Note: the PDK is modified. The flow below ran on IHP SG13G2 with a modified .lib file, in which the cells' delays, pin capacitances and power were randomly rescaled. The results are therefore not those of the original IHP SG13G2. The other PDK files (.lef, .gds, wire RC) are unchanged.

File: config.mk
export PLATFORM = ihp-sg13g2
export DESIGN_NAME = dsp_unpack_acc
export DESIGN_NICKNAME = d
export VERILOG_FILES = /design/src/rtl/dsp_pack_pkg.sv /design/src/rtl/dsp_field_acc.sv /design/src/rtl/dsp_unpack_acc.sv
export SDC_FILE = /design/constraint.sdc
export NUM_CORES = 1
export LEC_CHECK = 0
export BUFFER_PORTS_ARGS = -buffer_cell sg13g2_buf_4
export CORE_AREA = 35 35 269 272
export CTS_BUF_LIST = sg13g2_buf_4
export DETAILED_ROUTE_END_ITERATION = 12
export DIE_AREA = 0 0 304 307
export LIB_FILES = /design/modified/sg13g2_stdcell_typ_1p20V_25C.lib
export PLACE_DENSITY_LB_ADDON = 0.12
export SYNTH_ARGS = -nofsm -noshare
export SYNTH_HDL_FRONTEND = slang
export SYNTH_SLANG_ARGS = --single-unit
File: constraint.sdc
create_clock -name I_clk -period 4.18 [get_ports I_clk]
set_input_delay 0.836 -clock I_clk [delete_from_list [all_inputs] [get_ports I_clk]]
set_output_delay 0.836 -clock I_clk [all_outputs]
set_load 0.05 [all_outputs]
File: src/rtl/dsp_pack_pkg.sv
// dsp_pack_pkg: shared constants and helpers for the packed dual-weight DSP path.
//   P_W        - width of the DSP P word
//   LOW_W_DFLT - default bit position of the high field in P
//   unpack_lo  - sign-extended low field of P
//   unpack_hi  - high field of P with the borrow caused by a negative low field undone
//   add_wrap   - two's-complement add wrapped to w bits, with a signed-overflow flag
// All helpers work in X_W-bit signed arithmetic; callers slice the result down.
package dsp_pack_pkg;

  localparam int P_W        = 48;
  localparam int LOW_W_DFLT = 18;
  localparam int X_W        = 64;

  typedef logic signed [X_W-1:0] xw_t;

  typedef struct packed {
    logic ovf;
    xw_t  sum;
  } add_t;

  function automatic xw_t unpack_lo(input logic [P_W-1:0] p, input int low_w);
    xw_t x;
    x = {{(X_W-P_W){1'b0}}, p};
    x = x <<< (X_W - low_w);
    return x >>> (X_W - low_w);
  endfunction

  // The packer adds a signed low product into the word, so a negative low field
  // borrows one from the high field; adding the low sign bit back restores it.
  function automatic xw_t unpack_hi(input logic [P_W-1:0] p, input int low_w);
    xw_t x;
    xw_t lo;
    lo = unpack_lo(p, low_w);
    x  = {{(X_W-P_W){p[P_W-1]}}, p};
    x  = x >>> low_w;
    return x + {{(X_W-1){1'b0}}, lo[X_W-1]};
  endfunction

  // Operands must already be sign-extended w-bit values (w < X_W), so the
  // X_W-bit sum is exact and overflow is simply "wrapping changed the value".
  function automatic add_t add_wrap(input xw_t a, input xw_t b, input int w);
    add_t r;
    xw_t  s;
    s     = a + b;
    r.sum = (s <<< (X_W - w)) >>> (X_W - w);
    r.ovf = (r.sum != s);
    return r;
  endfunction

endpackage

File: src/rtl/dsp_field_acc.sv
// dsp_field_acc: one signed field accumulator with group restart and sticky overflow.
//   clk, rst  - clock, synchronous active-high reset
//   upd       - a stage-1 beat is consumed this cycle
//   first     - beat restarts the group (acc loads the field, overflow clears)
//   field     - signed field of the beat
//   acc_nxt   - value the accumulator takes on this beat (used for the result capture)
//   ovf_nxt   - sticky overflow including this beat
module dsp_field_acc
  import dsp_pack_pkg::*;
#(
  parameter int ACC_W = 32
) (
  input  logic                    clk,
  input  logic                    rst,
  input  logic                    upd,
  input  logic                    first,
  input  logic signed [ACC_W-1:0] field,
  output logic signed [ACC_W-1:0] acc_nxt,
  output logic                    ovf_nxt
);

  logic signed [ACC_W-1:0] acc;
  logic                    ovf;
  add_t                    r;
  logic                    unused_hi;

  always_comb begin
    r       = add_wrap(X_W'(acc), X_W'(field), ACC_W);
    acc_nxt = first ? field : r.sum[ACC_W-1:0];
    ovf_nxt = first ? 1'b0 : (ovf | r.ovf);
  end

  assign unused_hi = ^r.sum[X_W-1:ACC_W];

  always_ff @(posedge clk) begin
    if (rst) begin
      acc <= '0;
      ovf <= 1'b0;
    end else if (upd) begin
      acc <= acc_nxt;
      ovf <= ovf_nxt;
    end
  end

endmodule

File: src/rtl/dsp_unpack_acc.sv
// dsp_unpack_acc: splits packed DSP P words into low/high signed partial sums,
// accumulates both over a group of beats and hands the result downstream.
//   I_clk, I_rst         - clock, synchronous active-high reset
//   I_p, I_p_vld         - packed P word and its valid
//   I_first, I_last      - group delimiters, qualified by I_p_vld
//   O_p_rdy              - a beat is accepted this cycle when I_p_vld is high
//   O_sum_l, O_sum_h     - accumulated low/high sums of the finished group
//   O_ovf                - accumulator overflow seen anywhere in that group
//   O_vld, I_rdy         - result handshake
// Pipeline: stage 1 unpacks, stage 2 accumulates and captures on the last beat,
// so a last beat accepted in cycle t shows O_vld in cycle t+2. The whole pipe
// stalls on a held result (O_vld && !I_rdy). ACC_W below 48-LOW_W wraps the
// high field; ACC_W must stay below 64.
module dsp_unpack_acc
  import dsp_pack_pkg::*;
#(
  parameter int LOW_W = LOW_W_DFLT,
  parameter int ACC_W = 32
) (
  input  logic             I_clk,
  input  logic             I_rst,
  input  logic [P_W-1:0]   I_p,
  input  logic             I_p_vld,
  input  logic             I_first,
  input  logic             I_last,
  output logic             O_p_rdy,
  output logic [ACC_W-1:0] O_sum_l,
  output logic [ACC_W-1:0] O_sum_h,
  output logic             O_ovf,
  output logic             O_vld,
  input  logic             I_rdy
);

  logic                    en;
  logic                    upd;
  xw_t                     lo_x;
  xw_t                     hi_x;
  logic                    unused_x;

  logic                    s1_vld;
  logic                    s1_first;
  logic                    s1_last;
  logic signed [ACC_W-1:0] s1_lo;
  logic signed [ACC_W-1:0] s1_hi;

  logic signed [ACC_W-1:0] nxt_l;
  logic signed [ACC_W-1:0] nxt_h;
  logic                    ovf_l;
  logic                    ovf_h;

  assign en      = !O_vld || I_rdy;
  assign O_p_rdy = en;
  assign upd     = s1_vld && en;

  assign lo_x     = unpack_lo(I_p, LOW_W);
  assign hi_x     = unpack_hi(I_p, LOW_W);
  assign unused_x = ^{lo_x[X_W-1:ACC_W], hi_x[X_W-1:ACC_W]};

  // Stage 1: unpacked fields plus group markers. Fields keep their old value
  // on bubbles; only s1_vld tracks whether they mean anything.
  always_ff @(posedge I_clk) begin
    if (I_rst) begin
      s1_vld   <= 1'b0;
      s1_first <= 1'b0;
      s1_last  <= 1'b0;
      s1_lo    <= '0;
      s1_hi    <= '0;
    end else if (en) begin
      s1_vld <= I_p_vld;
      if (I_p_vld) begin
        s1_first <= I_first;
        s1_last  <= I_last;
        s1_lo    <= lo_x[ACC_W-1:0];
        s1_hi    <= hi_x[ACC_W-1:0];
      end
    end
  end

  // Stage 2: one accumulator per field. Each keeps its own sticky flag; the
  // group flag is their OR, which equals OR-ing both adds every beat.
  dsp_field_acc #(.ACC_W(ACC_W)) u_acc_l (
    .clk     (I_clk),
    .rst     (I_rst),
    .upd     (upd),
    .first   (s1_first),
    .field   (s1_lo),
    .acc_nxt (nxt_l),
    .ovf_nxt (ovf_l)
  );

  dsp_field_acc #(.ACC_W(ACC_W)) u_acc_h (
    .clk     (I_clk),
    .rst     (I_rst),
    .upd     (upd),
    .first   (s1_first),
    .field   (s1_hi),
    .acc_nxt (nxt_h),
    .ovf_nxt (ovf_h)
  );

  // Result register. A new result may land in the same cycle the old one is
  // taken (upd implies en), so capture has priority over the valid clear.
  always_ff @(posedge I_clk) begin
    if (I_rst) begin
      O_vld   <= 1'b0;
      O_sum_l <= '0;
      O_sum_h <= '0;
      O_ovf   <= 1'b0;
    end else if (upd && s1_last) begin
      O_vld   <= 1'b1;
      O_sum_l <= nxt_l;
      O_sum_h <= nxt_h;
      O_ovf   <= ovf_l | ovf_h;
    end else if (I_rdy) begin
      O_vld <= 1'b0;
    end
  end

endmodule

File: ihp-sg13g2_excerpts/config.mk
# Excerpt of ihp-sg13g2/config.mk
# A value set with ?= is a default, which the design's own settings replace.
export DONT_USE_CELLS += \
sg13g2_lgcp_1 \
sg13g2_sighold \
sg13g2_slgcp_1 \
sg13g2_dfrbp_2
export CORE_MARGIN ?= 17.5
export PLACE_DENSITY ?= 0.65
export MIN_ROUTING_LAYER    ?= Metal2
export MAX_ROUTING_LAYER    ?= Metal5
File: ihp-sg13g2_excerpts/tech.lef
# Excerpt of ihp-sg13g2/lef/sg13g2_tech.lef
LAYER Metal2
  TYPE ROUTING ;
  DIRECTION VERTICAL ;
  PITCH 0.48 ;
  WIDTH 0.20 ;
END Metal2
LAYER Metal3
  TYPE ROUTING ;
  DIRECTION HORIZONTAL ;
  PITCH 0.42 ;
  WIDTH 0.20 ;
END Metal3
LAYER Metal4
  TYPE ROUTING ;
  DIRECTION VERTICAL ;
  PITCH 0.48 ;
  WIDTH 0.20 ;
END Metal4
LAYER Metal5
  TYPE ROUTING ;
  DIRECTION HORIZONTAL ;
  PITCH 0.42 ;
  WIDTH 0.20 ;
END Metal5
# Excerpt of ihp-sg13g2/lef/sg13g2_stdcell.lef
SITE CoreSite
  CLASS CORE ;
  SIZE 0.48 BY 3.78 ;
END CoreSite
File: ihp-sg13g2_excerpts/setRC.tcl
# Excerpt of ihp-sg13g2/setRC.tcl
# kohm/um and pF/um, for estimates until the routed wires are extracted.
set_layer_rc -layer Metal2 -resistance 2.53519E-03 -capacitance 1.69121E-04
set_layer_rc -layer Metal3 -resistance 1.54329E-03 -capacitance 1.82832E-04
set_layer_rc -layer Metal4 -resistance 6.31424E-04 -capacitance 1.66454E-04
set_layer_rc -layer Metal5 -resistance 6.84051E-04 -capacitance 8.57431E-05
set_wire_rc -signal -resistance 2.07259E-03 -capacitance 1.73072E-04
set_wire_rc -clock -resistance 2.48603E-03 -capacitance 1.44812E-04
File: ihp-sg13g2_excerpts/modified/cells.lib
/* Modified .lib (not the original IHP SG13G2 values) */
/* An excerpt, not the whole library; the values are the modified ones that the flow read. Cells:
   for some kinds of gate, the type with the most instances after synthesis of run 1. It also covers
   part of the worst setup path after synthesis of run 1. Some of that path's arcs have their delay
   table, with only the index points near the path's slews and loads. Of an arc's conditions, only
   those that set its delay on the path are kept. The other tables are samples, cut to their first
   index points. Other cells, attributes and tables are omitted. */
/* /design/modified/sg13g2_stdcell_typ_1p20V_25C.lib (modified) */
library (sg13g2_stdcell_typ_1p20V_25C) {
  delay_model : table_lookup;
  capacitive_load_unit (1,pf);
  leakage_power_unit : "1pW";
  time_unit : "1ns";
  voltage_unit : "1V";
  input_threshold_pct_fall : 50;
  input_threshold_pct_rise : 50;
  nom_voltage : 1.2;
  output_threshold_pct_fall : 50;
  output_threshold_pct_rise : 50;
  slew_lower_threshold_pct_fall : 20;
  slew_lower_threshold_pct_rise : 20;
  slew_upper_threshold_pct_fall : 80;
  slew_upper_threshold_pct_rise : 80;
  power_lut_template (POWER_7x7ds1) {
    variable_1 : input_transition_time;
    variable_2 : total_output_net_capacitance;
  }
  lu_table_template (TIMING_DELAY_7x7ds1) {
    variable_1 : input_net_transition;
    variable_2 : total_output_net_capacitance;
  }
  power_lut_template (passive_POWER_7x1ds1) {
    variable_1 : input_transition_time;
  }
  cell (sg13g2_a21oi_1) {
    area : 9.072;
    cell_leakage_power : 207.203;
    pin (Y) {
      direction : "output";
      function : "!((A1*A2)+B1)";
      max_capacitance : 0.3;
      timing () {
        related_pin : "A2";
        timing_sense : negative_unate;
        timing_type : combinational;
        cell_fall (TIMING_DELAY_7x7ds1) {
          index_1 ("0.0186, 0.0966");
          index_2 ("0.001, 0.0234");
          values ( \
            "0.038042, 0.120271", \
            "0.0630969, 0.152757" \
          );
        }
      }
      internal_power () {
        related_pin : "B1";
        rise_power (POWER_7x7ds1) {
          index_1 ("0.0186, 0.0966, 0.174");
          index_2 ("0.001, 0.0234");
          values ( \
            "0.00264574, 0.00317362", \
            "0.00257561, 0.00288001", \
            "0.00275729, 0.0027897" \
          );
        }
      }
    }
    pin (A1) {
      direction : "input";
      capacitance : 0.00289336;
    }
    pin (A2) {
      direction : "input";
      capacitance : 0.00292751;
    }
    pin (B1) {
      direction : "input";
      capacitance : 0.00276316;
    }
  }
  cell (sg13g2_and2_1) {
    area : 9.072;
    cell_leakage_power : 228.433;
    pin (X) {
      direction : "output";
      function : "(A*B)";
      max_capacitance : 0.3;
    }
    pin (A) {
      direction : "input";
      capacitance : 0.00231373;
    }
    pin (B) {
      direction : "input";
      capacitance : 0.00230787;
    }
  }
  cell (sg13g2_and3_1) {
    area : 12.7008;
    pin (X) {
      direction : "output";
      function : "(A*B*C)";
      max_capacitance : 0.3;
      timing () {
        related_pin : "C";
        timing_sense : positive_unate;
        timing_type : combinational;
        cell_rise (TIMING_DELAY_7x7ds1) {
          index_1 ("0.0186, 0.0966");
          index_2 ("0.001, 0.0234");
          values ( \
            "0.0916397, 0.158708", \
            "0.11748, 0.18513" \
          );
        }
      }
    }
    pin (A) {
      direction : "input";
      capacitance : 0.00230751;
    }
    pin (B) {
      direction : "input";
      capacitance : 0.00228811;
    }
    pin (C) {
      direction : "input";
      capacitance : 0.00229546;
    }
  }
  cell (sg13g2_buf_1) {
    area : 7.2576;
    cell_leakage_power : 143.412;
    pin (X) {
      direction : "output";
      function : "A";
      max_capacitance : 0.3;
    }
    pin (A) {
      direction : "input";
      capacitance : 0.00192388;
    }
  }
  cell (sg13g2_buf_2) {
    area : 9.072;
    pin (X) {
      direction : "output";
      function : "A";
      max_capacitance : 0.6;
      timing () {
        related_pin : "A";
        timing_sense : positive_unate;
        timing_type : combinational;
        cell_rise (TIMING_DELAY_7x7ds1) {
          index_1 ("0.0186, 0.0966");
          index_2 ("0.001, 0.0468, 0.078");
          values ( \
            "0.0527042, 0.11863, 0.159769", \
            "0.0878979, 0.15484, 0.195934" \
          );
        }
      }
    }
    pin (A) {
      direction : "input";
      capacitance : 0.00222637;
    }
  }
  cell (sg13g2_dfrbpq_1) {
    area : 48.9888;
    cell_leakage_power : 1107.82;
    pin (Q) {
      direction : "output";
      function : "IQ";
      max_capacitance : 0.3;
      timing () {
        related_pin : "CLK";
        timing_sense : non_unate;
        timing_type : rising_edge;
        cell_rise (TIMING_DELAY_7x7ds1) {
          index_1 ("0.0186, 0.0966");
          index_2 ("0.001, 0.0234");
          values ( \
            "0.17038, 0.241496", \
            "0.211332, 0.283075" \
          );
        }
      }
    }
    pin (CLK) {
      direction : "input";
      capacitance : 0.00282507;
      internal_power () {
        rise_power (passive_POWER_7x1ds1) {
          index_1 ("0.0186, 0.0966, 0.174");
          values ( \
            "0.0184482, 0.017803, 0.0178471" \
          );
        }
      }
    }
    pin (D) {
      direction : "input";
      capacitance : 0.00144801;
    }
    pin (RESET_B) {
      direction : "input";
      capacitance : 0.00518839;
    }
    ff (IQ,IQN) {
      clear : "RESET_B'";
      clocked_on : "CLK";
      next_state : "D";
    }
  }
  cell (sg13g2_inv_1) {
    area : 5.4432;
    cell_leakage_power : 170.109;
    pin (Y) {
      direction : "output";
      function : "!(A)";
      max_capacitance : 0.3;
      timing () {
        related_pin : "A";
        timing_sense : negative_unate;
        timing_type : combinational;
        cell_rise (TIMING_DELAY_7x7ds1) {
          index_1 ("0.0186, 0.0966");
          index_2 ("0.001, 0.0234");
          values ( \
            "0.0205647, 0.0848969", \
            "0.0398334, 0.127379" \
          );
        }
      }
    }
    pin (A) {
      direction : "input";
      capacitance : 0.0028101;
    }
  }
  cell (sg13g2_mux2_1) {
    area : 18.144;
    cell_leakage_power : 389.216;
    pin (X) {
      direction : "output";
      function : "(!S*A0)+(S*A1)";
      max_capacitance : 0.3;
      timing () {
        related_pin : "A0";
        timing_sense : positive_unate;
        timing_type : combinational;
        cell_rise (TIMING_DELAY_7x7ds1) {
          index_1 ("0.0186, 0.0966, 0.174");
          index_2 ("0.001, 0.0234");
          values ( \
            "0.0964255, 0.182619", \
            "0.13977, 0.226369", \
            "0.169266, 0.256955" \
          );
        }
      }
    }
    pin (A0) {
      direction : "input";
      capacitance : 0.00233566;
    }
    pin (A1) {
      direction : "input";
      capacitance : 0.00242307;
    }
    pin (S) {
      direction : "input";
      capacitance : 0.00424226;
    }
  }
  cell (sg13g2_nand2_1) {
    area : 7.2576;
    cell_leakage_power : 217.738;
    pin (Y) {
      direction : "output";
      function : "!(A*B)";
      max_capacitance : 0.3;
    }
    pin (A) {
      direction : "input";
      capacitance : 0.0023376;
    }
    pin (B) {
      direction : "input";
      capacitance : 0.00241228;
    }
  }
  cell (sg13g2_nand4_1) {
    area : 10.8864;
    pin (Y) {
      direction : "output";
      function : "!(A*B*C*D)";
      max_capacitance : 0.3;
      timing () {
        related_pin : "D";
        timing_sense : negative_unate;
        timing_type : combinational;
        cell_fall (TIMING_DELAY_7x7ds1) {
          index_1 ("0.0186, 0.0966, 0.174");
          index_2 ("0.001, 0.0234");
          values ( \
            "0.0779789, 0.245237", \
            "0.102266, 0.272586", \
            "0.11891, 0.29463" \
          );
        }
      }
    }
    pin (A) {
      direction : "input";
      capacitance : 0.00232553;
    }
    pin (B) {
      direction : "input";
      capacitance : 0.00243838;
    }
    pin (C) {
      direction : "input";
      capacitance : 0.00245355;
    }
    pin (D) {
      direction : "input";
      capacitance : 0.00242947;
    }
  }
  cell (sg13g2_nor2_1) {
    area : 7.2576;
    cell_leakage_power : 124.385;
    pin (Y) {
      direction : "output";
      function : "!(A+B)";
      max_capacitance : 0.3;
      internal_power () {
        related_pin : "B";
        rise_power (POWER_7x7ds1) {
          index_1 ("0.0186, 0.0966, 0.174");
          index_2 ("0.001, 0.0234, 0.039");
          values ( \
            "0.00392906, 0.00466396, 0.00466837", \
            "0.00378234, 0.00421842, 0.0042809", \
            "0.00405338, 0.00417952, 0.00421301" \
          );
        }
      }
    }
    pin (A) {
      direction : "input";
      capacitance : 0.00285824;
    }
    pin (B) {
      direction : "input";
      capacitance : 0.00274392;
    }
  }
  cell (sg13g2_nor4_2) {
    area : 21.7728;
    pin (Y) {
      direction : "output";
      function : "!(A+B+C+D)";
      max_capacitance : 0.6;
      timing () {
        related_pin : "D";
        timing_sense : negative_unate;
        timing_type : combinational;
        cell_rise (TIMING_DELAY_7x7ds1) {
          index_1 ("0.0186, 0.0966, 0.174, 0.3294");
          index_2 ("0.001, 0.0468, 0.078");
          values ( \
            "0.0460768, 0.251536, 0.388223", \
            "0.0640375, 0.270493, 0.407707", \
            "0.0772634, 0.290699, 0.42778", \
            "0.0957627, 0.333289, 0.471184" \
          );
        }
      }
    }
    pin (A) {
      direction : "input";
      capacitance : 0.00541335;
    }
    pin (B) {
      direction : "input";
      capacitance : 0.00537413;
    }
    pin (C) {
      direction : "input";
      capacitance : 0.00533174;
    }
    pin (D) {
      direction : "input";
      capacitance : 0.00520193;
    }
  }
  cell (sg13g2_o21ai_1) {
    area : 9.072;
    cell_leakage_power : 301.403;
    pin (Y) {
      direction : "output";
      function : "!((A1+A2)*B1)";
      max_capacitance : 0.3;
      timing () {
        related_pin : "A1";
        timing_sense : negative_unate;
        timing_type : combinational;
        cell_rise (TIMING_DELAY_7x7ds1) {
          index_1 ("0.0186, 0.0966");
          index_2 ("0.001, 0.0234, 0.039");
          values ( \
            "0.0501311, 0.16772, 0.248238", \
            "0.0715112, 0.192024, 0.272754" \
          );
        }
      }
    }
    pin (A1) {
      direction : "input";
      capacitance : 0.00266352;
    }
    pin (A2) {
      direction : "input";
      capacitance : 0.00263907;
    }
    pin (B1) {
      direction : "input";
      capacitance : 0.00253561;
    }
  }
  cell (sg13g2_or2_1) {
    area : 9.072;
    cell_leakage_power : 213.705;
    pin (X) {
      direction : "output";
      function : "(A+B)";
      max_capacitance : 0.3;
      timing () {
        related_pin : "A";
        timing_sense : positive_unate;
        timing_type : combinational;
        cell_rise (TIMING_DELAY_7x7ds1) {
          index_1 ("0.0186, 0.0966");
          index_2 ("0.001, 0.0234, 0.039");
          values ( \
            "0.0653854, 0.141916, 0.192298", \
            "0.108495, 0.185632, 0.236076" \
          );
        }
      }
    }
    pin (A) {
      direction : "input";
      capacitance : 0.00241938;
    }
    pin (B) {
      direction : "input";
      capacitance : 0.00225118;
    }
  }
  cell (sg13g2_tiehi) {
    area : 7.2576;
    cell_leakage_power : 110.326;
    pin (L_HI) {
      direction : "output";
      function : "1";
    }
  }
  cell (sg13g2_xnor2_1) {
    area : 14.5152;
    cell_leakage_power : 259.04;
    pin (Y) {
      direction : "output";
      function : "!(A^B)";
      max_capacitance : 0.3;
      timing () {
        related_pin : "B";
        timing_sense : positive_unate;
        timing_type : combinational;
        when : "A";
        cell_fall (TIMING_DELAY_7x7ds1) {
          index_1 ("0.0186, 0.0966");
          index_2 ("0.001, 0.0234");
          values ( \
            "0.0481997, 0.109337", \
            "0.0696519, 0.132406" \
          );
        }
      }
    }
    pin (A) {
      direction : "input";
      capacitance : 0.00517205;
    }
    pin (B) {
      direction : "input";
      capacitance : 0.00468125;
    }
  }
}
The following results are with the modified .lib, not the original.
; Word-level counts from Yosys, hierarchy flattened
; Cells that the tools add are included.
[totals]
reg_bits = 184
word_cells = 33
output_inout_bits = 67
[op_classes]
n_addsub = 3
muxes = 6
bitwise_logic = 3
eq_ne = 2
n_reduce_logical = 6
[op_table]
columns = cell, n
row1 = $mux W32, 2
row2 = $add A32 B18 Y33, 1
row3 = $add A32 B31 Y33, 1
row4 = $add A30 B2 Y31, 1
row5 = $mux W1, 4
row6 = $or A1 B1 Y1, 3
row7 = $logic_and A1 B1 Y1, 2
row8 = $ne A1 B1 Y1, 2
row9 = $reduce_and A2 Y1, 1
row10 = $reduce_bool A2 Y1, 1
row11 = $logic_not A1 Y1, 1
row12 = $logic_or A1 B1 Y1, 1

; Depth between registers and ports, before layout
; Gate-level depths: netlist of run 1.
[depth]
ltp_word = 5
ltp_mapped = 17
depth_no_buf = 12

; Hierarchy
; Synthesis of run 1 repeated with hierarchy kept, for this count alone.
[unflattened]
cells_unflattened = 1610
hier_area_um2 = 22559.1
[modules_own_cells]
columns = module, cells_each, instances, area_per_inst_um2
row1 = dsp_field_acc, 507, 2, 6291.8
row2 = dsp_unpack_acc, 596, 1, 9975.6

; Worst setup path after synthesis of run 1
; No wires, ideal clock.
[synth_path]
kind = in2reg
startpoint = in I_p[18]
endpoint = reg s1_hi[29]
path_slack_ns = 1.826
arrival_ns = 2.218
cell_stages = 15
n_path_buf = 3
setup_time_ns = 0.137
required_time_ns = 4.043
path_cell_list = and3_1 > buf_2 > nand4_1 > nor4_2 > nand4_1 > nor2_2 > and4_1 > buf_2 > and2_1 > buf_2 > and2_1 > nand3_1 > xnor2_1 > inv_1 > a21oi_1
[synth_between]
elab_chain_len = 1
[synth_rtl]
columns = item, line_no
row1 = start: declaration, dsp_unpack_acc.sv:22  ; input logic [P_W-1:0] I_p,
row2 = $add A30 B2 Y31, dsp_pack_pkg.sv:36  ; return x + {{(X_W-1){1'b0}}, lo[X_W-1]};
row3 = end signal: assignment, dsp_unpack_acc.sv:74  ; s1_hi <= hi_x[ACC_W-1:0];
row4 = end: declaration, dsp_unpack_acc.sv:44  ; logic signed [ACC_W-1:0] s1_hi;
; No other way between the ends.
; A chain may end at the register's enable or synchronous reset.

; Worst setup path after layout of run 1
; Same ends and word-level chain as after synthesis.

; Use of the excerpt's cells after synthesis of run 1
[synth_cells_by_type]
columns = cell, n, area_um2
row1 = nor2_1, 321, 2329.7
row2 = dfrbpq_1, 184, 9013.9
row3 = nand2_1, 161, 1168.5
row4 = buf_1, 159, 1154.0
row5 = a21oi_1, 145, 1315.4
row6 = o21ai_1, 141, 1279.2
row7 = xnor2_1, 84, 1219.3
row8 = inv_1, 60, 326.6
row9 = and2_1, 34, 308.4
row10 = nand4_1, 26, 283.0
row11 = buf_2, 26, 235.9
row12 = or2_1, 24, 217.7
row13 = and3_1, 15, 190.5
row14 = mux2_1, 10, 181.4
row15 = nor4_2, 3, 65.3
row16 = tiehi, 1, 7.3
row17 = types not in the excerpt (19), 351, 4012.5
row18 = total, 1745, 23308.6

; Worst setup path after synthesis of run 1, arc by arc
; No wires, ideal clock.
[synth_path_start]
kind = in2reg
input_arrival_ns = 0.8360
[synth_path_arcs]
columns = cell, arc, edge_in_out, in_slew_ns, output_load_pF, cell_delay_ns
row1 = and3_1, C->X, rise->rise, 0.0000, 0.0023, 0.0892
row2 = buf_2, A->X, rise->rise, 0.0260, 0.0147, 0.0758
row3 = nand4_1, C->Y, rise->fall, 0.0393, 0.0124, 0.1662
row4 = nor4_2, D->Y, fall->rise, 0.1596, 0.0097, 0.1150
row5 = nand4_1, D->Y, rise->fall, 0.1163, 0.0098, 0.1739
row6 = nor2_2, B->Y, fall->rise, 0.1370, 0.0121, 0.0757
row7 = and4_1, D->X, rise->rise, 0.0639, 0.0023, 0.1429
row8 = buf_2, A->X, rise->rise, 0.0321, 0.0120, 0.0746
row9 = and2_1, A->X, rise->rise, 0.0346, 0.0023, 0.0683
row10 = buf_2, A->X, rise->rise, 0.0215, 0.0147, 0.0737
row11 = and2_1, A->X, rise->rise, 0.0391, 0.0098, 0.0907
row12 = nand3_1, C->Y, rise->fall, 0.0474, 0.0070, 0.0971
row13 = xnor2_1, B->Y, fall->fall, 0.0777, 0.0028, 0.0694
row14 = inv_1, A->Y, fall->rise, 0.0262, 0.0030, 0.0283
row15 = a21oi_1, A2->Y, rise->fall, 0.0220, 0.0015, 0.0408
[synth_capture]
arrival_ns = 2.2178
required_time_ns = 4.0433
path_slack_ns = 1.8256

The following results are with the modified .lib, not the original.
==> results of run 1 <==
registers in the layout (all words and copies together) (netlist names), 18 cells and up:
| signal | count |
|---|---|
| O_sum_h | 32 |
| u_acc_l.acc | 32 |
| O_sum_l | 32 |
| s1_lo | 18 |
| s1_hi | 31 |
| u_acc_h.acc | 32 |
power groups by stage:
stage               combinational (mW)  sequential, mW  clock (mW)
global route                     0.638            4.19        1.22
CTS                              0.578            4.18        1.15
floorplan                        0.449            4.21           0
finish                           0.577            4.19        1.12
detailed placement               0.575            4.24           0
global placement                 0.570            4.24           0
through the flow:
stage          total power [mW]  hold slack [ns]
2_1_floorplan             4.659           0.2628
3_3_place_gp              4.805           0.2780
3_5_place_dp              4.812           0.2785
4_1_cts                   5.914           0.2942
5_1_grt                   6.053           0.3195
6_report                  5.887           0.2902
kinds of logic after synthesis:
logic type / Yosys count / share of synthesized area
flops: 184 / 0.3867
compound gates: 362 / 0.1531
buf+inv: 257 / 0.08384
other cells: 1 / 0.0003114
xor+xnor: 127 / 0.07909
simple gates: 804 / 0.2892
mux: 10 / 0.007784
critical path: cells and delay by family:
kind                   cells  cell delay, ns
AO/OA/AOI/OAI              1            0.06
XOR/XNOR                   1            0.06
buffers and inverters      2            0.11
AND/OR/NAND/NOR            9            1.46
cells in the mapped netlist, types with 10 or more instances:
library cell,n,area (sq um)
a21o_1,19,241.3
a21oi_1,145,1315
a221oi_1,27,391.9
a22oi_1,26,282.1
and2_1,34,308.4
and3_1,15,190.5
buf_1,159,1154
buf_2,26,235.9
dfrbpq_1,184,9014
inv_1,60,326.6
mux2_1,10,181.4
nand2_1,161,1168
nand2b_1,20,181.4
nand3_1,47,426.4
nand4_1,26,283.0
nor2_1,321,2330
nor3_1,95,861.8
nor4_1,20,217.7
o21ai_1,141,1279
or2_1,24,217.7
or3_1,11,139.7
xnor2_1,84,1219
xor2_1,43,624.2
area by class of cell:
class	instances	area share
clock buffer	49	0.02687
sequential	184	0.3406
multi-input combinational	1303	0.4660
timing repair buffer	252	0.1021
inverter	60	0.01234
clock inverter	8	0.001645
tie	184	0.05046
metal layers:
| layer | part of all wire | vias up | track usage |
|---|---|---|---|
| Metal1 | - | 6349 | - |
| Metal2 | 0.52 | 5374 | 0.1730 |
| Metal3 | 0.46 | 202 | 0.1197 |
| Metal4 | 0.019 | 2 | 0 |
| Metal5 | 0.00012 | - | 0 |
worst max-delay path by stage:
stage | start | end | depth (start not counted)
after floorplan | I_p[18] | s1_hi[29]$_SDFFE_PP0P_ | 15
after global placement | I_p[18] | s1_hi[29]$_SDFFE_PP0P_ | 13
after detailed placement | I_p[18] | s1_hi[29]$_SDFFE_PP0P_ | 13
after CTS | I_p[18] | s1_hi[29]$_SDFFE_PP0P_ | 13
after global routing | s1_lo[0]$_SDFFE_PP0P_ | O_sum_l[27]$_SDFFE_PP0P_ | 13
final | I_p[18] | s1_hi[29]$_SDFFE_PP0P_ | 13
==> flow_metrics.env, run 1 <==
export IMPL_yosys_warnings=1
export IMPL_dpl_instance_area_sq_um=25710
export IMPL_cts_tree="done"
export IMPL_p_leak_nw=3391
export IMPL_dp_cells=1983
export IMPL_seqCellArea_sq_um=9014
export IMPL_clockBufferDepth=3
export IMPL_finalCriticalPeriod_ns=2.298
export IMPL_relSlewSlack=0.8516
export IMPL_cts_buffers=49
export IMPL_final_fill_count=3333
export IMPL_io_pins=121
export IMPL_post_route_cell_area_sq_um=26470
export IMPL_cpPeakStageDelay_ns=0.24
export IMPL_fmax_ghz=0.4351
export IMPL_metal4_wirelength_um=998
export IMPL_yosys_most_used_dff="dfrbpq_1"
export IMPL_route_detailed_drc=0
export IMPL_required_ns=4.41
export IMPL_grt_pass1_wl_um=81360
export IMPL_tightest_slew_ns=0.3721
export IMPL_wirelength_um=51490
export IMPL_layout_common_cells="321 x nor2_1, 184 x dfrbpq_1, 184 x tiehi, 169 x buf_4, 161 x nand2_1"
export IMPL_ys_types=35
export IMPL_p_seq_frac=0.711
export IMPL_r2r_end="O_sum_l[27]$_SDFFE_PP0P_"
export IMPL_setup_slack_ns=1.882
export IMPL_power_density_nw_per_um2=222.4
export IMPL_end_kind="flop"
export IMPL_violations="fanout limit"
export IMPL_postCtsSetupBuffers=0
export IMPL_reg2reg_from="s1_lo[0]$_SDFFE_PP0P_"
export IMPL_startpoint_type="input port"
export IMPL_num_rows=61
export IMPL_place_congestion=0.5185
export IMPL_n_tap_cell=0
export IMPL_die_h_um=307
export IMPL_clock_skew_ns=0.01113
export IMPL_antenna_cells=0
export IMPL_vias=11930
export IMPL_grt_overflow_total=0
export IMPL_cts_sinks=184
export IMPL_drtPass1Iterations=5
export IMPL_drtIter0Drc=580
export IMPL_grt_pass1_vias=12420
export IMPL_path_class="input port to flop"
export IMPL_worstHoldStart="u_acc_h.ovf$_SDFFE_PP0P_"
export IMPL_grt_setup_unrepaired="false"
export IMPL_wl_metal3_um=23490
export IMPL_slew_viol_final=0
export IMPL_synth_area_sq_um=23310
export IMPL_switchingPower_mw=0.7887
export IMPL_grt_usage=0.07194
export IMPL_clock_latency_ns=0.37
export IMPL_report_final_hold_viol_count=0
export IMPL_hold_end="u_acc_h.ovf$_SDFFE_PP0P_"
export IMPL_critPathArrivalTime_ns=2.53
export IMPL_reg2regPathDepth=13
export IMPL_antenna_found_initial=0
export IMPL_cpMaxStageDelayCell="nand4_1"
export IMPL_cts_max_level=5
export IMPL_pre_cts_ws_ns=1.471
export IMPL_tns_ns=0
export IMPL_syn_area_per_cell_sq_um=13.36
export IMPL_final_util=0.4910
export IMPL_p_int_mw=5.095
export IMPL_cp_cell_sequence="buf_4 -> and3_1 -> nand4_1 -> nor4_2 -> nand4_1 -> nor2_2 -> and4_1 -> and2_1 -> and2_1 -> nand3_1 -> xnor2_1 -> inv_1 -> a21oi_1"
export IMPL_maxCapViolCount=0
export IMPL_final_common_cell="nor2_1"
export IMPL_worst_path_max_fanout=5
export IMPL_drv_fanout=1
export IMPL_hp_class="flop to flop"
export IMPL_final_cells=2040
export IMPL_clkPwrFrac=0.191
export IMPL_via_per_inst=5.847
export IMPL_clk_pin_slew_ns=0.04
export IMPL_setup_viol=0
export IMPL_core_area_sq_um=53900
export IMPL_post_cts_resized=0
export IMPL_die_area_sq_um=93330
export IMPL_min_period_over_period=0.5498
export IMPL_dp_hpwl_um=41310
export IMPL_wl_per_cell_um=25.24
export IMPL_status="complete, but fails checks"
export IMPL_synth_seq_cells=184
export IMPL_synth_seq_area_share=0.3867
export IMPL_ctsHoldBuffers=0
export IMPL_multi_input_area_sq_um=12330
export IMPL_min_path_cells=2
export IMPL_syn_instance_count=1745
export IMPL_io_buffer_count=120
export IMPL_pwr_share_comb=0.098
export IMPL_reg2reg_slack_ns=1.92
export IMPL_dieWidth_um=304
export IMPL_wl_metal2_um=26990
export IMPL_final_net_count=2088
export IMPL_cts_root_buf="buf_4"
export IMPL_swShare=0.1340
export IMPL_vdd_drop_max_uv=12280
export IMPL_syn2layout_area_growth_pct=13.54
export IMPL_drive_gt1_frac=0.08922
export IMPL_start_util=0.4325
export IMPL_grt_start_max_net_pins=17
export IMPL_postRouteAntennaNets=0
(Power assumes the default switching activity.)
==> run 2, diff against run 1 <==
Clock period 4.18 ns to 2.1 ns, I/O delays scaled along.
The following results are with the modified .lib, not the original.
==> run 2 against run 1 <==
The run still ends with fanout limit unresolved. Utilization is 0.59 points higher. Sequential share of layout area is 0.41 points lower. Critical path depth is 1 higher. Cell count is 1.9% higher. Sequential power is 99% higher. Register-to-register slack worse by 1.8 ns. Total power is 100% higher. Clock skew is 0.0032 ns higher. Cell area is 1.2% higher. Combinational power is 100% higher. Critical path type is now flop to flop.
==> flow_metrics.env, run 2 (synthesis results as in run 1) <==
export IMPL_status="complete, but fails checks"
export IMPL_violations="fanout limit"
export IMPL_grt_start_max_net_pins=17
export IMPL_drtIter0Drc=632
export IMPL_startpoint_type="flop"
export IMPL_final_net_count=2126
export IMPL_end_kind="flop"
export IMPL_wl_per_cell_um=25.53
export IMPL_post_route_cell_area_sq_um=26790
export IMPL_cts_sinks=184
export IMPL_hp_class="input port to flop"
export IMPL_n_tap_cell=0
export IMPL_wirelength_um=53050
export IMPL_die_area_sq_um=93330
export IMPL_core_area_sq_um=53900
export IMPL_place_congestion=0.5117
export IMPL_io_buffer_count=120
export IMPL_fmax_ghz=0.5153
export IMPL_worst_path_max_fanout=7
export IMPL_crit_start="s1_hi[10]$_SDFFE_PP0P_"
export IMPL_dp_hpwl_um=41780
export IMPL_required_ns=2.33
export IMPL_final_common_cell="nor2_1"
export IMPL_critPathArrivalTime_ns=2.17
export IMPL_route_detailed_drc=0
export IMPL_tightest_slew_ns=0.3324
export IMPL_path_class="flop to flop"
export IMPL_ctsHoldBuffers=0
export IMPL_clock_skew_ns=0.01433
export IMPL_relSlewSlack=0.8674
export IMPL_clock_latency_ns=0.37
export IMPL_syn2layout_area_growth_pct=14.91
export IMPL_cts_max_level=5
export IMPL_final_util=0.4970
export IMPL_finalCriticalPeriod_ns=1.940
export IMPL_antenna_found_initial=0
export IMPL_num_rows=61
export IMPL_layout_common_cells="320 x nor2_1, 184 x dfrbpq_1, 184 x tiehi, 169 x buf_4, 161 x nand2_1"
export IMPL_endpoint="u_acc_h.acc[22]$_SDFFE_PP0P_"
export IMPL_reg2reg_slack_ns=0.16
export IMPL_r2r_end="u_acc_h.acc[22]$_SDFFE_PP0P_"
export IMPL_slew_viol_final=0
export IMPL_drtPass1Iterations=5
export IMPL_min_period_over_period=0.9240
export IMPL_via_per_inst=5.850
export IMPL_cts_buffers=49
export IMPL_dieWidth_um=304
export IMPL_vdd_drop_max_uv=12730
export IMPL_drv_fanout=1
export IMPL_reg2regPathDepth=14
export IMPL_grt_overflow_total=0
export IMPL_maxCapViolCount=0
export IMPL_grt_usage=0.07338
export IMPL_reg2reg_from="s1_hi[10]$_SDFFE_PP0P_"
export IMPL_tns_ns=0
export IMPL_grt_pass1_wl_um=82450
export IMPL_drive_gt1_frac=0.09769
export IMPL_report_final_hold_viol_count=0
export IMPL_clockBufferDepth=3
export IMPL_die_h_um=307
export IMPL_start_util=0.4325
export IMPL_antenna_cells=0
export IMPL_cts_root_buf="buf_4"
export IMPL_power_density_nw_per_um2=440.9
export IMPL_io_pins=121
export IMPL_dpl_instance_area_sq_um=25960
export IMPL_grt_pass1_vias=12340
export IMPL_cts_tree="done"
export IMPL_whs_ns=0.2154
export IMPL_clk_pin_slew_ns=0.05
export IMPL_vias=12160
export IMPL_postRouteAntennaNets=0
export IMPL_p_leak_nw=3365
export IMPL_setup_viol=0
==> run 2: worst min path at each step <==
| stage | start | endpoint | slack [ns] | cells after the start |
|---|---|---|---|---|
| 3_5_place_dp | u_acc_h.ovf$_SDFFE_PP0P_ | u_acc_h.ovf$_SDFFE_PP0P_ | 0.27 | 2 |
| 2_1_floorplan | u_acc_h.ovf$_SDFFE_PP0P_ | u_acc_h.ovf$_SDFFE_PP0P_ | 0.26 | 2 |
| 5_1_grt | I_p[16] | s1_lo[16]$_SDFFE_PP0P_ | 0.17 | 3 |
| 4_1_cts | I_p[15] | s1_lo[15]$_SDFFE_PP0P_ | 0.18 | 3 |
| 6_report | I_p[15] | s1_lo[15]$_SDFFE_PP0P_ | 0.22 | 3 |
| 3_3_place_gp | u_acc_h.ovf$_SDFFE_PP0P_ | u_acc_h.ovf$_SDFFE_PP0P_ | 0.27 | 2 |
==> run 2: report_power, final <==
part           total, mW  internal [mW]  switching, mW
clock               2.31           1.36          0.950
combinational       1.17          0.590          0.583
sequential          8.32           8.21          0.119
==> run 2: repair_timing <==
item / in CTS / in global routing
setup buffers: 0 / 7
resized for setup: 0 / 4
hold endpoints to repair: 0 / 0
endpoints found under the setup margin: 0 / 19
==> run 2: cell type report <==
class,count,area (sq um)
Inverter,60,326.6
Clock buffer,49,711.2
Clock inverter,8,43.55
Timing Repair Buffer,290,3010
Sequential cell,184,9014
Fill cell,3301,27110
Multi-Input combinational cell,1303,12350
Tie cell,184,1335
==> run 2: through the flow <==
| stage | setup WS (ns) | power [mW] | instances |
|---|---|---|---|
| after floorplan | 0.1616 | 9.273 | 1928 |
| after global placement | 0.04489 | 9.580 | 2014 |
| after detailed placement | 0.02213 | 9.594 | 2014 |
| after CTS | 0.05438 | 11.84 | 2071 |
| after global routing | -0.01025 | 12.12 | 2078 |
| final | 0.1595 | 11.81 | 2078 |
==> run 2: metal layers <==
layer | GRT usage | vias up | wire, um
Metal5 | 0 | - | 3
Metal4 | 0.0002712 | 2 | 1329
Metal3 | 0.1205 | 219 | 23610
Metal2 | 0.1782 | 5513 | 28110
Metal1 | - | 6423 | -
==> run 2: critical path, cell delays in order, from the launching register on <==
cell and delay (ns):
dfrbpq_1 0.29, a21o_1 0.13, a221oi_1 0.06, nor3_1 0.20, inv_1 0.09, a221oi_1 0.13
buf_2 0.11, a221oi_1 0.03, buf_2 0.12, nor2_1 0.09, nand2_1 0.12, a21oi_2 0.12
mux2_1 0.22, nand3_1 0.05, a21oi_1 0.05
